<file path="config.mk">
export PLATFORM = ihp-sg13g2
export DESIGN_NAME = sy_alu_ctrl
export DESIGN_NICKNAME = d
export VERILOG_FILES = /design/src/rtl/sy_alu_pkg.sv /design/src/rtl/sy_alu_opreg.sv /design/src/rtl/sy_alu_ctrl.sv
export SDC_FILE = /design/constraint.sdc
export NUM_CORES = 1
export LEC_CHECK = 0
export ABC_AREA = 1
export BUFFER_PORTS_ARGS = -buffer_cell sg13g2_buf_4
export CAP_MARGIN = 20
export CORE_ASPECT_RATIO = 1.5
export CORE_MARGIN = 24
export CORE_UTILIZATION = 35
export DETAILED_ROUTE_END_ITERATION = 8
export GPL_TIMING_DRIVEN = 0
export PLACE_DENSITY = 0.59
export SLEW_MARGIN = 25
export SYNTH_ARGS = -nofsm -noshare
export SYNTH_HDL_FRONTEND = slang
export SYNTH_SLANG_ARGS = --single-unit
export TNS_END_PERCENT = 5
</file>
<file path="constraint.sdc">
create_clock -name clk -period 1.05 [get_ports clk]
set_input_delay 0.1575 -clock clk [delete_from_list [all_inputs] [get_ports clk]]
set_output_delay 0.1575 -clock clk [all_outputs]
set_load 0.05 [all_outputs]
</file>
<file path="src/rtl/sy_alu_pkg.sv">
// rtl/sy_alu_pkg.sv - shared datapath constants and FSM state encoding for sy_alu_ctrl
package sy_alu_pkg;

   localparam int SY_WIDTH = 16;
   localparam int SY_OPCW  = 3;

   typedef enum logic [1:0] {
      IDLE  = 2'd0,
      EXEC  = 2'd1,
      DONE  = 2'd2,
      EXEC2 = 2'd3
   } state_t;

endpackage

</file>
<file path="src/rtl/sy_alu_opreg.sv">
// rtl/sy_alu_opreg.sv - operand/opcode register bank driving the SY_ALU inputs
module sy_alu_opreg import sy_alu_pkg::*; #(
   parameter int WIDTH = SY_WIDTH,
   parameter int OPCW  = SY_OPCW
) (
   input  logic             clk,
   input  logic             rst,
   input  logic             en_i,
   input  logic [WIDTH-1:0] a_i,
   input  logic [WIDTH-1:0] b_i,
   input  logic             inc_i,
   input  logic [OPCW-1:0]  opc_i,
   output logic [WIDTH-1:0] a_o,
   output logic [WIDTH-1:0] b_o,
   output logic             inc_o,
   output logic [OPCW-1:0]  opc_o
);

   logic [WIDTH-1:0] a_q;
   logic [WIDTH-1:0] b_q;
   logic             inc_q;
   logic [OPCW-1:0]  opc_q;

   // Values persist between operations; only an accepted ALU command reloads them.
   always_ff @(posedge clk) begin
      if (rst) begin
         a_q   <= '0;
         b_q   <= '0;
         inc_q <= 1'b0;
         opc_q <= '0;
      end else if (en_i) begin
         a_q   <= a_i;
         b_q   <= b_i;
         inc_q <= inc_i;
         opc_q <= opc_i;
      end
   end

   assign a_o   = a_q;
   assign b_o   = b_q;
   assign inc_o = inc_q;
   assign opc_o = opc_q;

endmodule

</file>
<file path="src/rtl/sy_alu_ctrl.sv">
// rtl/sy_alu_ctrl.sv - accumulator command sequencer around SY_ALU; SY_ALU_PIPE_EN adds an EXEC2 retiming stage
module sy_alu_ctrl import sy_alu_pkg::*; #(
   parameter int WIDTH = SY_WIDTH,
   parameter int OPCW  = SY_OPCW,
   parameter int CNTW  = 8
) (
   input  logic             clk,
   input  logic             rst,
   input  logic             cmd_valid,
   output logic             cmd_ready,
   input  logic             cmd_ld,
   input  logic [OPCW-1:0]  cmd_opc,
   input  logic             cmd_inc,
   input  logic [WIDTH-1:0] cmd_data,
   output logic [WIDTH-1:0] alu_inA,
   output logic [WIDTH-1:0] alu_inB,
   output logic             alu_inc,
   output logic [OPCW-1:0]  alu_opc,
   input  logic [WIDTH-1:0] alu_w,
   input  logic             alu_zer,
   input  logic             alu_neg,
   output logic [WIDTH-1:0] acc,
   output logic             zer_f,
   output logic             neg_f,
   output logic             res_valid,
   input  logic             res_ready,
   output logic [CNTW-1:0]  op_cnt
);

   state_t           state_q, state_d;
   logic [WIDTH-1:0] acc_q, acc_d;
   logic             zer_q, zer_d;
   logic             neg_q, neg_d;
   logic [CNTW-1:0]  cnt_q, cnt_d;
   logic             opreg_en;

`ifdef SY_ALU_PIPE_EN
   logic [WIDTH-1:0] pw_q, pw_d;
   logic             pz_q, pz_d;
   logic             pn_q, pn_d;
`endif

   sy_alu_opreg #(.WIDTH(WIDTH), .OPCW(OPCW)) u_opreg (
      .clk   (clk),
      .rst   (rst),
      .en_i  (opreg_en),
      .a_i   (acc_q),
      .b_i   (cmd_data),
      .inc_i (cmd_inc),
      .opc_i (cmd_opc),
      .a_o   (alu_inA),
      .b_o   (alu_inB),
      .inc_o (alu_inc),
      .opc_o (alu_opc)
   );

   always_comb begin
      state_d   = state_q;
      acc_d     = acc_q;
      zer_d     = zer_q;
      neg_d     = neg_q;
      cnt_d     = cnt_q;
      opreg_en  = 1'b0;
      cmd_ready = 1'b0;
      res_valid = 1'b0;
`ifdef SY_ALU_PIPE_EN
      pw_d      = pw_q;
      pz_d      = pz_q;
      pn_d      = pn_q;
`endif
      case (state_q)
         IDLE: begin
            cmd_ready = 1'b1;
            if (cmd_valid) begin
               if (cmd_ld) begin
                  acc_d   = cmd_data;
                  zer_d   = (cmd_data == '0);
                  neg_d   = cmd_data[WIDTH-1];
                  state_d = DONE;
               end else begin
                  opreg_en = 1'b1;
                  state_d  = EXEC;
               end
            end
         end
         EXEC: begin
`ifdef SY_ALU_PIPE_EN
            pw_d    = alu_w;
            pz_d    = alu_zer;
            pn_d    = alu_neg;
            state_d = EXEC2;
`else
            acc_d   = alu_w;
            zer_d   = alu_zer;
            neg_d   = alu_neg;
            cnt_d   = cnt_q + CNTW'(1);
            state_d = DONE;
`endif
         end
`ifdef SY_ALU_PIPE_EN
         EXEC2: begin
            acc_d   = pw_q;
            zer_d   = pz_q;
            neg_d   = pn_q;
            cnt_d   = cnt_q + CNTW'(1);
            state_d = DONE;
         end
`endif
         DONE: begin
            res_valid = 1'b1;
            if (res_ready) state_d = IDLE;
         end
         default: state_d = IDLE;
      endcase
   end

   always_ff @(posedge clk) begin
      if (rst) begin
         state_q <= IDLE;
         acc_q   <= '0;
         zer_q   <= 1'b0;
         neg_q   <= 1'b0;
         cnt_q   <= '0;
      end else begin
         state_q <= state_d;
         acc_q   <= acc_d;
         zer_q   <= zer_d;
         neg_q   <= neg_d;
         cnt_q   <= cnt_d;
      end
   end

`ifdef SY_ALU_PIPE_EN
   always_ff @(posedge clk) begin
      if (rst) begin
         pw_q <= '0;
         pz_q <= 1'b0;
         pn_q <= 1'b0;
      end else begin
         pw_q <= pw_d;
         pz_q <= pz_d;
         pn_q <= pn_d;
      end
   end
`endif

   assign acc    = acc_q;
   assign zer_f  = zer_q;
   assign neg_f  = neg_q;
   assign op_cnt = cnt_q;

endmodule

</file>
**Yosys cells after proc, flatten, opt, wreduce, memory -nomap -nowiden**

Index checks and enable logic that the tools add are counted.
Widths: inputs -> output; s select.

- Add/subtract/negate cells: 1
- Equal/unequal tests: 5
- Mux-type cells: 18
- Reduce and logical (&&, ||, !) cells: 5

Operators with widths:

| cell | number |
|---|---|
| $mux 16 | 2 |
| $pmux 16 s2 | 1 |
| $logic_not 16->1 | 1 |
| $mux 1 | 9 |
| $add 8x1->8 const B | 1 |
| $mux 2 | 3 |
| $ne 2x2->1 const B | 3 |
| $pmux 2 s3 | 1 |
| $pmux 1 s2 | 2 |
| $reduce_and 3->1 | 1 |
| $eq 2x1->1 const B | 1 |
| $eq 2x2->1 const B | 1 |
| $logic_not 2->1 | 1 |
| $reduce_and 2->1 | 1 |
| $reduce_bool 2->1 | 1 |

- Flip-flop bits (word level): 64
- Input port bits: 43
- Output and inout port bits: 64
- Word-level logic and storage cells: 38

**Longest topological paths before layout**

Gate-level depths: netlist of run 1.

- Depth after elaboration: 4
- Mapped depth: 8
- Depth with buffers taken out: 8

**Modules after synthesis**

Synthesis of run 1 repeated with hierarchy kept, for this count alone.

- Cells, all modules: 449
- Area total of the unflattened synthesis: 6580.8 sq um

Modules (own cells, without submodules):

| module | instances | cells each | area an instance (sq um) | sequential area each (sq um) |
|---|---|---|---|---|
| sy_alu_opreg | 1 | 265 | 3881.0 | 1763.6 |
| sy_alu_ctrl | 1 | 184 | 2699.8 | 1371.7 |

**Worst setup path after synthesis of run 1**

OpenSTA, ideal clock, no wires.

- Path kind: register -> register
- Start point: reg state_q[1]
- End point: reg u_opreg.a_q[12] (netlist: u_opreg.a_o[12])
- Setup time: 0.126 ns
- Arrival time: 1.129 ns
- Data required time: 0.924 ns
- Path slack: -0.205 ns
- Cell stages (with the launch flop): 7
- Path buffers: 2
- Clock period less this slack: 1.255 ns
- Path through: dfrbpq_1 > nor2_1 > nand3_1 > buf_1 > buf_1 > o21ai_1 > a21oi_1

- Cells in the longest elaborated chain, start to end: 2

Ends and longest elaborated chain:

| what | RTL line | text |
|---|---|---|
| from (decl) | sy_alu_ctrl.sv:30 | `state_t state_q, state_d;` |
| from (signal assigned) | sy_alu_ctrl.sv:125 | `state_q <= state_d;` |
| $logic_not 2->1 | sy_alu_ctrl.sv:71 | `case (state_q)` |
| $mux 1 | sy_alu_ctrl.sv:71 |  |
| to (signal assigned) | sy_alu_opreg.sv:32 | `a_q <= a_i;` |
| to (decl) | sy_alu_opreg.sv:19 | `logic [WIDTH-1:0] a_q;` |

Every way passes these cells.
A chain may end at the register's enable or synchronous reset.

**Final worst setup path of run 1**

- Start point: reg state_q[1]
- End point: reg neg_q (netlist: neg_f)

- Cells in the longest elaborated chain, start to end: 3
- Elaborated cells on any way between the ends: 7
- Those cells by class: eq/ne (3); mux (1); reduce/logical (3)

Ends and longest elaborated chain:

| what | RTL line | text |
|---|---|---|
| $eq 2x1->1 or $logic_not 2->1 (tied branches) | sy_alu_ctrl.sv:71 |  |
| $reduce_bool 2->1 (no source line) or $ne 2x2->1 (tied branches) | n/a |  |
| $reduce_and 3->1 (no source line) | n/a |  |
| to (signal assigned) | sy_alu_ctrl.sv:128 | `neg_q <= neg_d;` |
| to (decl) | sy_alu_ctrl.sv:33 | `logic neg_q, neg_d;` |

Parallel ways exist; a longest one is shown, timed or not.

==> metrics.yaml, run 1 <==
antenna_found_initial: 0
synth.distinct_cells: 19
clock-sinks: 64
required_ns: 1.21
syn_area_mm2: 0.00524
comb_power_share_pct: 13.5
antenna_left: 0
clk_pin_slew_ns: 0.03
critPathMaxFanout: 8
ys_seq_elements: 64
crit_buf_inv: 5
yosys.area_share.xor_xnor_pct: 0
hold_class: "in2reg"
ys_seq_area_share_pct: 59.8
p_leak_nw: 443
dr.pass1.iters: 4
period_needed_ns: 1.04
drc: 0
syn_inst: 321
fmax_ghz: 0.960
outcome: "finished with violations"
hold_slack_ns: 0.0719
drv_slew: 0
cp_top_family: "buffers and inverters"
yosys_warnings: 1
p_int_mw: 6.24
setup_violations: 0
layout-drive-gt1-share_pct: 29.8
grt_max_degree: 17
fillers: 875
min_period_over_period_pct: 99.3
tightest_slew_ns: 0.185
place_congestion: 0.540
crit_chain: "inv_4 -> nand2_2 -> buf_8 -> o21ai_1 -> nand2_2 -> inv_4 -> buf_8 -> buf_16 -> o21ai_1 -> a21oi_1"
cp-start-kind: "flip-flop"
hpwl_mm: 12.0
first_iter_violations: 109
sequentialPowerShare_pct: 46.3
clockBufferDepth: 2
vias_per_cell: 5.00
ir_drop_uv: 10500
cpMaxStageDelayCell: "dfrbpq_2"
grt_pass1_wl_mm: 21.3
crit_arrival_ns: 1.20
worstSetupPathType: "reg2reg"
p_total_mw: 7.78
syn_avg_cell_area_um2: 16.3
synth_comb_area_leader: "compound AO/OA/AOI/OAI gates"
yosys.area_share.simple_pct: 9.55
violations: "max-fanout violations"
finalInstanceArea_mm2: 0.00854
htreeDepth: 4
dieArea_mm2: 0.0293
slew_headroom_pct: 92.6
vias: 2713
grt_pass1_vias: 2901
rows: 39
p_per_area_mw_per_mm2: 911
pin_count: 107
rsz0062_at_grt: "true"
cts_buffers: 17
cap_violations: 0
fanout_violations: 1
fp.dieH_um: 198
synth-compound-area-share_pct: 22.3
initial_utilization_pct: 35.6
cts_tree: "done"
skew_ns: 0.00324
core_area_mm2: 0.0147
cpPeakStageDelay_ns: 0.20
root_buffer: "buf_8"
port_buffers: 105
drt_wl_total_mm: 14.5
end_kind: "flip-flop"
power.share.switching_pct: 19.8
grt-ovfl-total: 0
pwr-share-clk_pct: 40.2
wl_per_cell_um: 26.7
die_x_um: 148
groute.usage.overall_pct: 6.99
syn2layout_area_growth_pct: 62.9
p_sw_mw: 1.54
hold_viol: 0
place_area_mm2: 0.00739
muxShareOfSynthArea_pct: 0
final_nets: 588
num_antenna_cells: 0
num_tap_cells: 0
clk_latency_ns: 0.29
## synthesized netlist by cell type
cell type / number / share of area, %
nor2b_2: 1 / 0.24
nor4_1: 2 / 0.42
nor3_1: 7 / 1.2
a21oi_1: 73 / 13
nand2_2: 3 / 0.62
dfrbpq_1: 64 / 60
nand3_1: 4 / 0.69
inv_1: 47 / 4.9
buf_1: 18 / 2.5
buf_2: 3 / 0.52
inv_2: 2 / 0.28
nand2_1: 5 / 0.69
nand2b_1: 2 / 0.35
o21ai_1: 56 / 9.7
tiehi: 1 / 0.14
nor2_2: 1 / 0.21
nor2_1: 13 / 1.8
nor2b_1: 18 / 3.1
nand4_1: 1 / 0.21
## worst register-to-register path, stage by stage (launching register included)
cell,delay [ns]
dfrbpq_2,0.20
inv_4,0.03
nand2_2,0.07
buf_8,0.09
o21ai_1,0.05
nand2_2,0.10
inv_4,0.06
buf_8,0.09
buf_16,0.07
o21ai_1,0.06
a21oi_1,0.09
## repair_timing
action / CTS / global route
pin swaps: 5 / 4
hold buffers: 1 / 0
endpoints found under the hold margin: 1 / 0
endpoints found under the setup margin: 57 / 51
setup buffers: 9 / 5
resized for setup: 32 / 24
## cell type report
class / instances / area, um^2 / area share (%)
tie: 64 / 464 / 5.44
multi-input combinational: 186 / 1680 / 19.7
sequential: 64 / 3140 / 36.8
clock buffer: 17 / 749 / 8.78
buffer: 21 / 214 / 2.51
timing repair buffer: 142 / 2010 / 23.6
inverter: 49 / 278 / 3.25
## per-stage QoR
step / setup slack (ns) / cells / utilization [%] / setup TNS (ns)
6_report: 0.00782 / 543 / 58.0 / 0
5_1_grt: -0.103 / 543 / 58.0 / -1.08
4_1_cts: -0.0201 / 538 / 56.7 / -0.0201
3_5_place_dp: -0.341 / 511 / 50.2 / -14.72
3_3_place_gp: -0.0688 / 489 / 49.1 / -1.77
2_1_floorplan: -0.0147 / 384 / - / -0.453
## kinds of logic (layout without fill, tap and decap cells)
kind of cell / count (synthesis) / in the layout
flops: 64 / 64
compound gates: 129 / 129
buf+inv: 70 / 229
simple gates: 57 / 57
other cells: 1 / 64
## registers in the layout (all words and copies together) (netlist names)
name and flops:
state_q 2, u_opreg.a_o 16, op_cnt 8, u_opreg.b_o 16, zer_f 1, u_opreg.inc_o 1, acc 16, neg_f 1
u_opreg.opc_o 3
## cells in the final DEF (no fill, tap or decap), types with 12 or more instances in the layout
master | synthesis | final
dfrbpq_1 | 64 | 62
buf_16 | 0 | 18
tiehi | 1 | 64
buf_4 | 0 | 111
buf_1 | 18 | 29
o21ai_1 | 56 | 56
nor2_1 | 13 | 12
inv_1 | 47 | 47
a21oi_1 | 73 | 73
buf_2 | 3 | 12
nor2b_1 | 18 | 16
## layer usage
layer   global-route usage, %  wire (um)
Metal5                      0          0
Metal4                  0.345        442
Metal3                   10.1       5790
Metal2                   18.6       8270
## path summary, 6_finish.rpt
kind                            slack (ns)                        start                           to  cells past startpoint
worst max register to register       0.008      state_q[1]$_SDFFE_PP0P_           neg_f$_SDFFE_PP0P_                     10
worst min-delay path                  0.07                      cmd_inc   u_opreg.inc_o$_SDFFE_PP0P_                      3
worst min register to register        0.29  u_opreg.a_o[2]$_SDFFE_PP0P_  u_opreg.a_o[2]$_SDFFE_PP0P_                      2
worst max-delay path                 0.008      state_q[1]$_SDFFE_PP0P_           neg_f$_SDFFE_PP0P_                     10
## power groups by stage
stage	Clock, mW	Sequential (mW)	Combinational, mW
after floorplan	0	3.88	0.255
after global placement	0	3.63	0.920
after detailed placement	0	3.63	0.956
after CTS	3.17	3.61	1.01
after global routing	3.28	3.62	1.13
final	3.13	3.60	1.05
Power figures use the tool's default switching activity.
==> run 2, diff against run 1 <==
- PLACE_DENSITY: 0.59 -> 0.57
- SYNTH_HIERARCHICAL: unset -> 1
==> metrics.yaml, run 2 <==
crit_arrival_ns: 1.28  # +0.08 ns
slew_headroom_pct: 90.7  # -1.9 points
vias: 3141  # +16%
clk_pin_slew_ns: 0.03  # about the same
rows: 43  # +10%
final_common_cell: "buf_4"
hold_viol: 0  # unchanged
cp-start-kind: "flip-flop"
syn_area_mm2: 0.00658  # +26%
worstSetupPathType: "reg2reg"
regArea_mm2: 0.00314  # unchanged
p_leak_nw: 588  # +33%
fanout_violations: 1  # unchanged
min_period_over_period_pct: 105  # +6.1 points
yosysTopAreaCell: "dfrbpq_1"
clock-sinks: 64  # unchanged
root_buffer: "buf_8"
critPathMaxFanout: 8  # unchanged
drc: 0  # unchanged
cts_buffers: 17  # unchanged
initial_utilization_pct: 36.2  # +0.59 points
p_per_area_mw_per_mm2: 844  # -7.3%
wl_per_cell_um: 23.5  # -12%
clk_latency_ns: 0.29  # about the same
cap_violations: 0  # unchanged
syn2layout_area_growth_pct: 53.9
rsz0062_at_grt: "true"
violations: "max-fanout violations, negative setup slack"
ys_seq_area_share_pct: 47.6  # -12 points
reg2reg_slack_ns: -0.06  # -0.06 ns
netlist_top_cells_count: "102 x nand2_1, 93 x inv_1, 64 x dfrbpq_1"
antenna_left: 0  # unchanged
synth_area_leaders: "dfrbpq_1 48%, nand2_1 11%, inv_1 7.7%"
synth.distinct_cells: 27  # +8
hold_slack_ns: 0.0536  # -0.0183 ns
period_needed_ns: 1.11  # +0.0640 ns
grt_pass1_vias: 3430  # +18%
final_nets: 714  # +21%
fp.dieH_um: 216  # +9.1%
groute.usage.overall_pct: 6.59  # -0.40 points
reg2reg_depth: 11  # +1
fmax_ghz: 0.904  # -5.8%
fillers: 1053  # +20%
place_congestion: 0.540  # about the same
dr.pass1.iters: 4  # unchanged
synth.most_common_cell: "nand2_1"
die_x_um: 160  # +8.1%
drv_slew: 0  # unchanged
holdPathStages: 3  # unchanged
tightest_slew_ns: 0.233  # +0.0481 ns
clockBufferDepth: 2  # unchanged
layout_setup_ws_ns: -0.0562  # -0.0640 ns
synth_ff_type: "dfrbpq_1"
grt_pass1_wl_mm: 24.1  # +13%
drt_wl_total_mm: 16.0  # +11%
multiInputGateArea_mm2: 0.00244  # +45%
setup_violations: 27  # +27
core_area_mm2: 0.0182  # +24%
layout_common_cells: "110 x buf_4, 101 x nand2_1, 93 x inv_1"
antenna_found_initial: 0  # unchanged
required_ns: 1.22  # about the same
grt-ovfl-total: 0  # unchanged
port_buffers: 106  # +0.95%
syn_avg_cell_area_um2: 14.7  # -10%
ir_drop_uv: 14500  # +38%
cts_tree: "done"
dieArea_mm2: 0.0345  # +18%
vias_per_cell: 4.59  # -8.1%
outcome: "finished with violations"
pin_count: 107  # unchanged
hpwl_mm: 13.3  # +10%
syn_inst: 449  # +40%
synth_top_area_share_pct: 47.6  # -12 points
hold_class: "in2reg"
grt_max_degree: 17  # unchanged
skew_ns: 0.00347  # +0.000225 ns
ys_seq_elements: 64  # unchanged
num_antenna_cells: 0  # unchanged
first_iter_violations: 105  # -3.7%
layout-drive-gt1-share_pct: 35.5  # +5.7 points
yosys_warnings: 4  # +3
num_tap_cells: 0  # unchanged
place_area_mm2: 0.00874  # +18%
tns_ns: -0.898  # -0.898 ns
htreeDepth: 4  # unchanged
end_kind: "flip-flop"
finalInstanceArea_mm2: 0.0101  # +19%
-- run 2: path summary, 6_finish.rpt --
path,startpoint,to
worst max-delay path,state_q[1]$_SDFFE_PP0P_,u_opreg/a_o[3]$_SDFFE_PP0P_
worst min-delay path,cmd_valid,state_q[0]$_SDFFE_PP0P_
worst max register to register,state_q[1]$_SDFFE_PP0P_,u_opreg/a_o[3]$_SDFFE_PP0P_
worst min register to register,neg_f$_SDFFE_PP0P_,neg_f$_SDFFE_PP0P_
-- run 2: layout make-up --
cell class / instances / area share (%)
sequential: 64 / 31.0
buffer: 18 / 4.62
timing repair buffer: 141 / 21.5
inverter: 98 / 5.73
multi-input combinational: 267 / 24.1
clock buffer: 32 / 8.47
tie: 64 / 4.59
-- run 2: critical path, cell delays in order (launching register included) --
cell	delay [ns]
dfrbpq_2	0.19
nor2_2	0.08
nand2b_2	0.07
nor2_2	0.10
buf_16	0.10
buf_16	0.07
inv_16	0.03
buf_16	0.07
buf_16	0.07
buf_16	0.07
nand2_2	0.03
nor2b_2	0.10
-- run 2: kinds of logic after synthesis --
kind of cell	after synthesis	synth area share [%]
AO/OA/AOI/OAI	50	6.89
flip-flops	64	47.6
buffers and inverters	116	15.6
other	2	0.221
AND/OR/NAND/NOR	217	29.7
-- run 2: report_power, final --
part | total [mW] | switching (mW) | internal, mW
combinational | 1.55 | 0.802 | 0.748
sequential | 3.65 | 0.0871 | 3.56
clock | 3.36 | 0.919 | 2.44
total | 8.55 | 1.81 | 6.74
-- run 2: through the flow --
stage / util [%] / worst slack (ns) / total power [mW] / instances
CTS: 54.9 / -0.0657 / 8.60 / 681
global placement: 47.2 / 0.0793 / 5.04 / 617
floorplan: - / -0.0140 / 4.56 / 511
detailed placement: 48.1 / -0.841 / 5.09 / 639
global route: 55.7 / -0.141 / 8.87 / 684
finish: 55.7 / -0.0562 / 8.55 / 684
-- run 2: per-layer routing --
layer	GRT usage, %	wire, um	share of wire (%)
Metal3	9.71	6740	42
Metal5	0	0	0
Metal4	0.133	173	1.1
Metal2	17.5	9130	57
-- run 2: repair_timing --
| action | 4_1_cts | 5_1_grt |
|---|---|---|
| hold buffers | 0 | 0 |
| pin swaps | 3 | 3 |
| setup buffers | 10 | 3 |
| resized for setup | 45 | 14 |
| setup endpoints to repair | 51 | 55 |
